==> config.mk <==
export PLATFORM = ihp-sg13g2
export DESIGN_NAME = index_sequencer
export DESIGN_NICKNAME = d
export VERILOG_FILES = /design/src/rtl/seq_pkg.sv /design/src/rtl/dwell_counter.sv /design/src/rtl/index_sequencer.sv
export SDC_FILE = /design/constraint.sdc
export NUM_CORES = 1
export LEC_CHECK = 0
export BUFFER_PORTS_ARGS = -buffer_cell sg13g2_buf_2
export CAP_MARGIN = 25
export CORE_AREA = 17 17 80 83
export DETAILED_ROUTE_END_ITERATION = 6
export DIE_AREA = 0 0 97 100
export HOLD_SLACK_MARGIN = 0.1
export PLACE_DENSITY_LB_ADDON = 0.1
export SKIP_LAST_GASP = 1
export SLEW_MARGIN = 40
export SYNTH_ARGS = -nofsm -noshare
export SYNTH_HDL_FRONTEND = slang
export SYNTH_SLANG_ARGS = --single-unit
export TNS_END_PERCENT = 1
==> constraint.sdc <==
create_clock -name i_clk -period 2.4 [get_ports i_clk]
set_clock_uncertainty 0.1 [all_clocks]
set_input_delay 0.48 -clock i_clk [delete_from_list [all_inputs] [get_ports i_clk]]
set_output_delay 0.48 -clock i_clk [all_outputs]
set_load 0.02 [all_outputs]
==> src/rtl/seq_pkg.sv <==
// Shared types and helpers for index_sequencer.
// The DONE state is only present when SEQ_CONTINUOUS_EN is undefined.
package seq_pkg;

`ifdef SEQ_CONTINUOUS_EN
  typedef enum logic [1:0] {
    IDLE,
    RUN
  } state_t;
`else
  typedef enum logic [1:0] {
    IDLE,
    RUN,
    DONE
  } state_t;
`endif

  // The dwell counter needs $clog2(dwell) bits, but never fewer than 1.
  function automatic int unsigned dwell_width(input int unsigned dwell);
    int unsigned w;
    w = $clog2(dwell);
    return (w < 1) ? 1 : w;
  endfunction

endpackage

==> src/rtl/dwell_counter.sv <==
// Counts accepted cycles spent on one index.
// o_tc is high while the count sits at DWELL-1, and an enabled terminal count wraps to 0.
module dwell_counter #(
  parameter int unsigned DWELL = 4,
  parameter int unsigned W     = 2
) (
  input  logic i_clk,
  input  logic i_rst,
  input  logic i_en,
  input  logic i_clr,
  output logic o_tc
);

  localparam logic [W-1:0] LAST = W'(DWELL - 1);

  logic [W-1:0] cnt_q, cnt_d;

  always_comb begin
    cnt_d = cnt_q;
    if (i_clr) begin
      cnt_d = '0;
    end else if (i_en) begin
      cnt_d = (cnt_q == LAST) ? '0 : cnt_q + W'(1);
    end
  end

  always_ff @(posedge i_clk or posedge i_rst) begin
    if (i_rst) cnt_q <= '0;
    else       cnt_q <= cnt_d;
  end

  assign o_tc = (cnt_q == LAST);

endmodule

==> src/rtl/index_sequencer.sv <==
// Steps o_nkb through 0..BITS-1, holding each index for DWELL accepted cycles.
// Define SEQ_CONTINUOUS_EN to wrap the index and run until stopped instead of making a single pass.
module index_sequencer
  import seq_pkg::*;
#(
  parameter int unsigned BITS  = 9,
  parameter int unsigned DWELL = 4
) (
  input  logic            i_clk,
  input  logic            i_rst,
  input  logic            i_start,
  input  logic            i_stop,
  input  logic            i_ready,
  output logic [BITS-1:0] o_nkb,
  output logic            o_valid,
  output logic            o_busy,
  output logic            o_done
);

  localparam int unsigned   CW       = dwell_width(DWELL);
  localparam logic [BITS-1:0] LAST_IDX = BITS'(BITS - 1);

  state_t          state_q, state_d;
  logic [BITS-1:0] nkb_q, nkb_d;
  logic            valid_q, valid_d;
  logic            busy_q, busy_d;
  logic            done_q, done_d;
  logic            dwell_en, dwell_clr, dwell_tc;

  // The count only advances on accepted RUN cycles and is held at 0 elsewhere.
  assign dwell_en  = (state_q == RUN) && i_ready && !i_stop;
  assign dwell_clr = (state_q != RUN) || i_stop;

  dwell_counter #(
    .DWELL (DWELL),
    .W     (CW)
  ) u_dwell (
    .i_clk (i_clk),
    .i_rst (i_rst),
    .i_en  (dwell_en),
    .i_clr (dwell_clr),
    .o_tc  (dwell_tc)
  );

  always_comb begin
    state_d = state_q;
    nkb_d   = nkb_q;
    done_d  = 1'b0;
    case (state_q)
      IDLE: begin
        nkb_d = '0;
        if (i_start && !i_stop) state_d = RUN;
      end
      RUN: begin
        if (i_stop) begin
          state_d = IDLE;
          nkb_d   = '0;
        end else if (i_ready && dwell_tc) begin
          if (nkb_q < LAST_IDX) begin
            nkb_d = nkb_q + BITS'(1);
          end else begin
            nkb_d = '0;
`ifdef SEQ_CONTINUOUS_EN
            done_d = 1'b1;
`else
            state_d = DONE;
`endif
          end
        end
      end
`ifndef SEQ_CONTINUOUS_EN
      DONE: begin
        state_d = IDLE;
        nkb_d   = '0;
      end
`endif
      default: begin
        state_d = IDLE;
        nkb_d   = '0;
      end
    endcase
    // Outputs are derived from the next state so that they leave the flops aligned with it.
    valid_d = (state_d == RUN);
    busy_d  = (state_d == RUN);
`ifndef SEQ_CONTINUOUS_EN
    done_d  = (state_d == DONE);
`endif
  end

  always_ff @(posedge i_clk or posedge i_rst) begin
    if (i_rst) begin
      state_q <= IDLE;
      nkb_q   <= '0;
      valid_q <= 1'b0;
      busy_q  <= 1'b0;
      done_q  <= 1'b0;
    end else begin
      state_q <= state_d;
      nkb_q   <= nkb_d;
      valid_q <= valid_d;
      busy_q  <= busy_d;
      done_q  <= done_d;
    end
  end

  assign o_nkb   = nkb_q;
  assign o_valid = valid_q;
  assign o_busy  = busy_q;
  assign o_done  = done_q;

endmodule

==> results of run 1 <==
==> metal layers <==
metal / vias up / wire length [um]
Metal3: 4 / 752
Metal2: 154 / 638
Metal1: 176 / -
Metal4: 0 / 19
Metal5: - / 0
==> flip-flops by register name, indices dropped and copies added, names as in the netlist <==
name / flops
u_dwell.cnt_q: 2
o_nkb: 4
o_done: 1
state_q: 1
==> kinds of logic (layout without fill, tap and decap cells) <==
group	count (synthesis)	after routing	share of synthesized area, %
compound gates	9	9	10.9
xor+xnor	2	2	3.89
buf+inv	11	19	10.7
flops	8	8	52.6
other cells	1	5	0.973
simple gates	17	17	20.9
==> cell usage in the layout (no fill, tap or decap), types with 3 or more instances in the layout <==
cell / instances
or4_1: 3
nor2_1: 6
nand2_1: 5
tielo: 5
inv_1: 4
o21ai_1: 3
buf_2: 14
a21oi_1: 6
dfrbpq_1: 8
==> per-stage QoR <==
stage | cells | hold slack [ns]
floorplan | 52 | 0.208
global placement | 57 | 0.211
detailed placement | 57 | 0.212
CTS | 60 | 0.226
global route | 60 | 0.251
finish | 60 | 0.219
==> layout make-up <==
class | instances | area, sq um
Sequential cell | 8 | 392
Multi-Input combinational cell | 28 | 267
Tie cell | 5 | 36.3
Clock buffer | 3 | 27.2
Timing Repair Buffer | 12 | 107
Inverter | 4 | 21.8
Fill cell | 277 | 2920
==> worst reg2reg max path: cells and delay by family (launching register included) <==
family          cells  stage delay, ns
flops               1            0.21
simple gates        2            0.34
buf+inv             1            0.17
compound gates      1            0.07
==> power breakdown <==
part	total [uW]	switching (uW)	internal [uW]
clock network	54.5	29.6	24.7
registers	182	1.09	181
logic	13.6	9.52	4.05
==> worst paths after layout <==
path	slack, ns	depth (start not counted)	from	end
worst max-delay path	1.21	5	i_ready	o_nkb[2]
worst min-delay path	0.22	1	state_q[0]	state_q[0]
worst max register to register	1.38	4	u_dwell.cnt_q[0]	o_nkb[2]
worst min register to register	0.22	1	state_q[0]	state_q[0]
max in group asynchronous	1.56	2	i_rst	o_nkb[2]
min in group asynchronous	0.61	2	i_rst	o_done
==> results_dict.tcl, run 1 <==
set metrics [dict create \
    status "completed" \
    grtUsagemetal3_pct 4.52 \
    crit_family "simple AND/OR/NAND/NOR gates" \
    tns_ns 0 \
    leakage_uw 0.184 \
    min_period_ns 1.19 \
    die_area_sq_mm 0.00970 \
    antenna_found_initial 0 \
    rsz0062_at_grt "false" \
    portBuffers 11 \
    cp-end-kind "flop" \
    totalWireLength_um 1410 \
    ir_worst_vdd_uv 655 \
    drv_cap 0 \
    critical_path_required_ns 2.32 \
    grt_pass1_vias 355 \
    ys_seq_area_share_pct 52.6 \
    tightest_slew_ns 0.230 \
    syn2layout_area_growth_pct 14.1 \
    netlist_top_cells_count "8 x dfrbpq_1, 6 x a21oi_1, 6 x buf_1, 6 x nor2_1, 5 x nand2_1" \
    drc_errors 0 \
    grt_most_used_layer "Metal2" \
    ys.flop_type "dfrbpq_1" \
    grt_pass1_wl_um 2320 \
    drive_gt1_share_pct 25.0 \
    crit_fanout 8 \
    hp-class "reg2reg" \
    synthMostInstantiatedCell "dfrbpq_1" \
    syn_inst 48 \
    cts_made_buffers 3 \
    worst-path-buf-inv 2 \
    max_stage_delay_ns 0.21 \
    post-route-util_pct 22.5 \
    cp-start-kind "input port" \
    metal4_usage_pct 0 \
    yosys_warnings 1 \
    nWellTaps 0 \
    ctsHoldBuffers 0 \
    drt-pass1-iter-count 4 \
    hpwl_um 1040 \
    fin_area_sq_um 851 \
    netlist-cell-type-count 15 \
    drv_fanout 0 \
    place_ws_ns 1.05 \
    io_pins 17 \
    cts_num_sinks 8 \
    htree_levels 1 \
    vias 334 \
    fmaxAchievable_mhz 839 \
    diodes 0 \
    synth_seq_cells 8 \
    synth_top_area_share_pct 52.6 \
    ant_nets 0 \
    nets 67 \
    power_density_mw_per_mm2 294 \
    postCtsSetupRepairBufs 0 \
    cts_tree "built" \
    die_width_um 97 \
    cts-resized-gates 0 \
    yosysTopAreaCell "dfrbpq_1" \
    placed_area_sq_um 824 \
    groute.usage.overall_pct 2.45 \
    avgSynthCellArea_sq_um 15.5 \
    layout_setup_ws_ns 1.21 \
    vias_per_cell 5.57 \
    cts-root-buf "buf_2" \
    core_sq_mm 0.00377 \
    clock_path_buffers 2 \
    fin_crit_sh_pct 49.6 \
    initial_core_util_pct 19.8 \
    clk_latency_ns 0.15 \
    crit_chain "buf_2 -> nand3_1 -> buf_1 -> or4_1 -> a21oi_1" \
    setup_viol 0 \
    clkTransAtPathRegs_ns 0.05 \
    die_y_um 100 \
    gr-total-overflow 0 \
    drv_slew 0 \
    grt_max_degree 9 \
    slew_headroom_pct 90.8 \
    netlist_top_cells_area "dfrbpq_1 53%, a21oi_1 7.3%, buf_1 5.8%" \
    path_class "in2reg" \
    place_congestion 0.474 \
    rows 16 \
    wire_per_inst_um 23.5 \
    crit_slowest_cell "or4_1" \
    hold_viol 0 \
    grt_util_metal2_pct 5.38 \
    syn_area_sq_um 746 \
    drt_iter0_markers 49 \
    p_total_uw 250 \
    cp_data_arrival_time_ns 1.11 \
]
(Power assumes the default switching activity.)
==> run 2, diff against run 1 <==
==> constraint.sdc (replaced) <==
create_clock -name i_clk -period 1.2 [get_ports i_clk]
set_clock_uncertainty 0.1 [all_clocks]
set_input_delay 0.24 -clock i_clk [delete_from_list [all_inputs] [get_ports i_clk]]
set_output_delay 0.24 -clock i_clk [all_outputs]
set_load 0.02 [all_outputs]
==> results_dict.tcl, run 2 (synthesis results as in run 1) <==
set metrics [dict create \
    status "completed" \
    drc_errors 0 \
    final_common_cell "buf_2" \
    cts_made_buffers 3 \
    cts-resized-gates 0 \
    wl_metal2_um 608 \
    crit_fanout 7 \
    portBuffers 11 \
    slew_headroom_pct 90.5 \
    setup_viol 0 \
    htree_levels 1 \
    drive_gt1_share_pct 24.6 \
    fin_crit_sh_pct 82.9 \
    grt_pass1_vias 341 \
    clk_latency_ns 0.16 \
    hold_viol 0 \
    cp-start-kind "flop" \
    io_pins 17 \
    leakage_uw 0.183 \
    ir_worst_vdd_uv 2240 \
    ant_nets 0 \
    drv_slew 0 \
    totalWireLength_um 1410 \
    syn2layout_area_growth_pct 15.1 \
    wl_metal4_um 3 \
    clock_path_buffers 2 \
    gr-total-overflow 0 \
    grt_max_degree 9 \
    rsz0062_at_grt "false" \
    cp_data_arrival_time_ns 0.92 \
    antenna_found_initial 0 \
    rows 16 \
    final_cells 61 \
    nets 68 \
    grt_pass1_wl_um 2330 \
    path_class "reg2reg" \
    diodes 0 \
    dp_cells 58 \
    hold_depth 4 \
    layout_common_cells "14 x buf_2, 8 x dfrbpq_1, 6 x nor2_1, 6 x a21oi_1" \
    fmaxAchievable_mhz 1010 \
    initial_core_util_pct 19.8 \
    die_width_um 97 \
    reg2reg_from "u_dwell.cnt_q[0]" \
    min_period_ns 0.994 \
    nWellTaps 0 \
    postCtsSetupRepairBufs 0 \
    wire_per_inst_um 23.1 \
    hp-start "i_stop" \
    vias_per_cell 5.30 \
    vias 323 \
    hp-class "in2reg" \
    groute.usage.overall_pct 2.45 \
    wl_metal3_um 798 \
    dr.max_layer_used "Metal4" \
    startpoint "u_dwell.cnt_q[0]" \
    tightest_slew_ns 0.238 \
    drv_fanout 0 \
    ctsHoldBuffers 0 \
    largest_reg_flops 4 \
    hpwl_um 1080 \
    place_congestion 0.472 \
    critical_path_required_ns 1.13 \
    die_area_sq_mm 0.00970 \
    drt-pass1-iter-count 3 \
    rr_worst_depth 3 \
    clkTransAtPathRegs_ns 0.05 \
    drt_iter0_markers 14 \
    tns_ns 0 \
    cts_tree "built" \
    cts_num_sinks 8 \
    core_sq_mm 0.00377 \
    cts-root-buf "buf_2" \
    cp-end-kind "flop" \
    power_density_mw_per_mm2 585 \
    die_y_um 100 \
    drv_cap 0 \
]
-- run 2: layout make-up --
type	count	area, sq um
fillers	274	2920
flip-flops and latches	8	392
multi-input cells	28	267
repair buffers	13	114
tie cells	5	36.3
clock buffers	3	27.2
inverters	4	21.8
-- run 2: per-stage QoR --
step / total power [uW] / hold WS (ns) / util, % / worst slack (ns) / area [sq um]
global placement: 398 / 0.208 / 22.0 / 0.133 / 831
finish: 502 / 0.177 / 22.7 / 0.206 / 858
global route: 523 / 0.161 / 22.7 / 0.122 / 858
detailed placement: 398 / 0.208 / 22.0 / 0.114 / 831
floorplan: 390 / 0.208 / - / 0.320 / 775
CTS: 505 / 0.173 / 22.7 / 0.192 / 858
-- run 2: worst paths after layout --
| kind | slack [ns] | end |
|---|---|---|
| max reg2reg | 0.21 | o_nkb[2] |
| max | 0.21 | o_nkb[2] |
| min | 0.18 | state_q[0] |
| min reg2reg | 0.22 | state_q[0] |
| max in group asynchronous | 0.60 | o_nkb[1] |
| min in group asynchronous | 0.37 | u_dwell.cnt_q[0] |
-- run 2: layer usage --
metal   track usage [%]  vias to the layer above
Metal5                0                        -
Metal4                0                        0
Metal3             4.82                        2
Metal2             4.95                      142
Metal1                -                      179
-- run 2: critical path: stages, from the launching register on --
cell      delay, ns
dfrbpq_1       0.22
nand3_1        0.23
or4_1          0.24
a21oi_1        0.07
-- run 2: where the power goes --
part	switching (uW)	internal, uW
clock network	60.2	49.5
logic	19.0	8.11
registers	2.33	363
==> run 3, diff against run 2 <==
==> constraint.sdc (replaced) <==
create_clock -name i_clk -period 0.93 [get_ports i_clk]
set_clock_uncertainty 0.1 [all_clocks]
set_input_delay 0.186 -clock i_clk [delete_from_list [all_inputs] [get_ports i_clk]]
set_output_delay 0.186 -clock i_clk [all_outputs]
set_load 0.02 [all_outputs]
==> results_dict.tcl, run 3 (synthesis results as in run 1) <==
set metrics [dict create \
    drv_fanout 0 \
    cts-root-buf "buf_2" \
    die_y_um 100 \
    rsz0062_at_grt "false" \
    p_sw_uw 104 \
    min_period_ns 0.866 \
    pwr-share-comb_pct 6.2 \
    grt_max_degree 9 \
    antenna_found_initial 0 \
    fmaxAchievable_mhz 1160 \
    htree_levels 1 \
    drv_cap 0 \
    grt_pass1_wl_um 2360 \
    die_area_sq_mm 0.00970 \
    cts_num_sinks 8 \
    core_sq_mm 0.00377 \
    place_congestion 0.466 \
    switching_share_pct 16.0 \
    crit_slowest_cell "dfrbpq_1" \
    p_seq_share_pct 72.4 \
    dp_cells 62 \
    hpwl_um 1110 \
    largest_reg_flops 4 \
    clkPwrFrac_pct 21.4 \
    initial_core_util_pct 19.8 \
    clk_latency_ns 0.15 \
    die_width_um 97 \
    fin_crit_sh_pct 93.1 \
    clock_path_buffers 2 \
    cts_tree "built" \
    status "completed" \
    slew_headroom_pct 90.1 \
    layout_common_cells "15 x buf_2, 8 x dfrbpq_1, 6 x nor2_1" \
    path_class "reg2reg" \
    setup_viol 0 \
    io_pins 17 \
    final_cells 66 \
    final_common_cell "buf_2" \
    cp-start-kind "flop" \
    vias 341 \
    nets 73 \
    drv_slew 0 \
    tns_ns 0 \
    ant_nets 0 \
    drt-pass1-iter-count 2 \
    rows 16 \
    diodes 0 \
    ir_worst_vdd_uv 4990 \
    hp-class "in2reg" \
    cts_made_buffers 3 \
    drt_iter0_markers 17 \
    crit_fanout 8 \
    max_stage_delay_ns 0.20 \
    tightest_slew_ns 0.248 \
    vias_per_cell 5.17 \
    gr-total-overflow 0 \
    groute.usage.overall_pct 2.42 \
    cp-end-kind "flop" \
    nWellTaps 0 \
    drive_gt1_share_pct 28.8 \
    wire_per_inst_um 22.2 \
    leakage_uw 0.179 \
    totalWireLength_um 1470 \
    power_density_mw_per_mm2 709 \
    syn2layout_area_growth_pct 22.9 \
    critical_path_required_ns 0.86 \
    p_total_uw 650 \
    portBuffers 11 \
    clkTransAtPathRegs_ns 0.05 \
    hold_viol 0 \
    grt_pass1_vias 389 \
    p_int_uw 545 \
    drc_errors 0 \
    cp_data_arrival_time_ns 0.80 \
    crit_chain "nand3_1 -> buf_4 -> or4_1 -> a21oi_1" \
]
## run 3: cell count changes in the layout (fill, tap and decap cells not counted), sizes merged
cell,previous run,this run
buf,16,21
## run 3: path summary, 6_finish.rpt
| kind | start | endpoint | slack [ns] | cells after the start |
|---|---|---|---|---|
| max | u_dwell.cnt_q[1] | o_nkb[2] | 0.06 | 4 |
| min | i_stop | state_q[0] | 0.13 | 4 |
| max reg2reg | u_dwell.cnt_q[1] | o_nkb[2] | 0.06 | 4 |
| min reg2reg | state_q[0] | state_q[0] | 0.22 | 1 |
| max in group asynchronous | i_rst | o_nkb[1] | 0.36 | 2 |
| min in group asynchronous | i_rst | o_done | 0.34 | 2 |
## run 3: timing repair
action | 4_1_cts | 5_1_grt
hold buffers | 0 | 0
endpoints found under the setup margin | 0 | 1
hold endpoints to repair | 0 | 0
gates resized for setup | 0 | 1
setup buffers | 0 | 1
## run 3: power groups by stage
stage	clock, uW	sequential, uW	combinational (uW)
floorplan	0	479	24.9
global placement	0	477	40.4
detailed placement	0	478	39.9
CTS	147	470	40.5
global route	165	469	45.1
finish	139	470	40.0
## run 3: worst max-delay path: cells and delay by family (launching register included)
| kind | cells | cell delay (ns) |
|---|---|---|
| flops | 1 | 0.20 |
| buf+inv | 1 | 0.11 |
| compound gates | 1 | 0.07 |
| simple gates | 2 | 0.26 |
## run 3: routing by layer
layer   wire [um]  track usage [%]
Metal2        680             5.22
Metal3        787             4.52
Metal4          0                0
Metal5          0                0
## run 3: layout make-up
type                    count  area (sq um)
clock buffers               3          27.2
repair buffers             18           167
tie cells                   5          36.3
multi-input cells          28           272
flip-flops and latches      8           392
inverters                   4          21.8
fillers                   279          2860
## run 3: per-stage QoR
| stage | util (%) | setup slack, ns | area [sq um] | hold slack, ns |
|---|---|---|---|---|
| after floorplan | - | 0.0950 | 775 | 0.200 |
| after global placement | 23.2 | 0.0159 | 876 | 0.208 |
| after detailed placement | 23.2 | 0.00926 | 876 | 0.211 |
| after CTS | 23.9 | 0.0528 | 904 | 0.125 |
| after global routing | 24.3 | 0.0151 | 916 | 0.127 |
| final | 24.3 | 0.0644 | 916 | 0.128 |
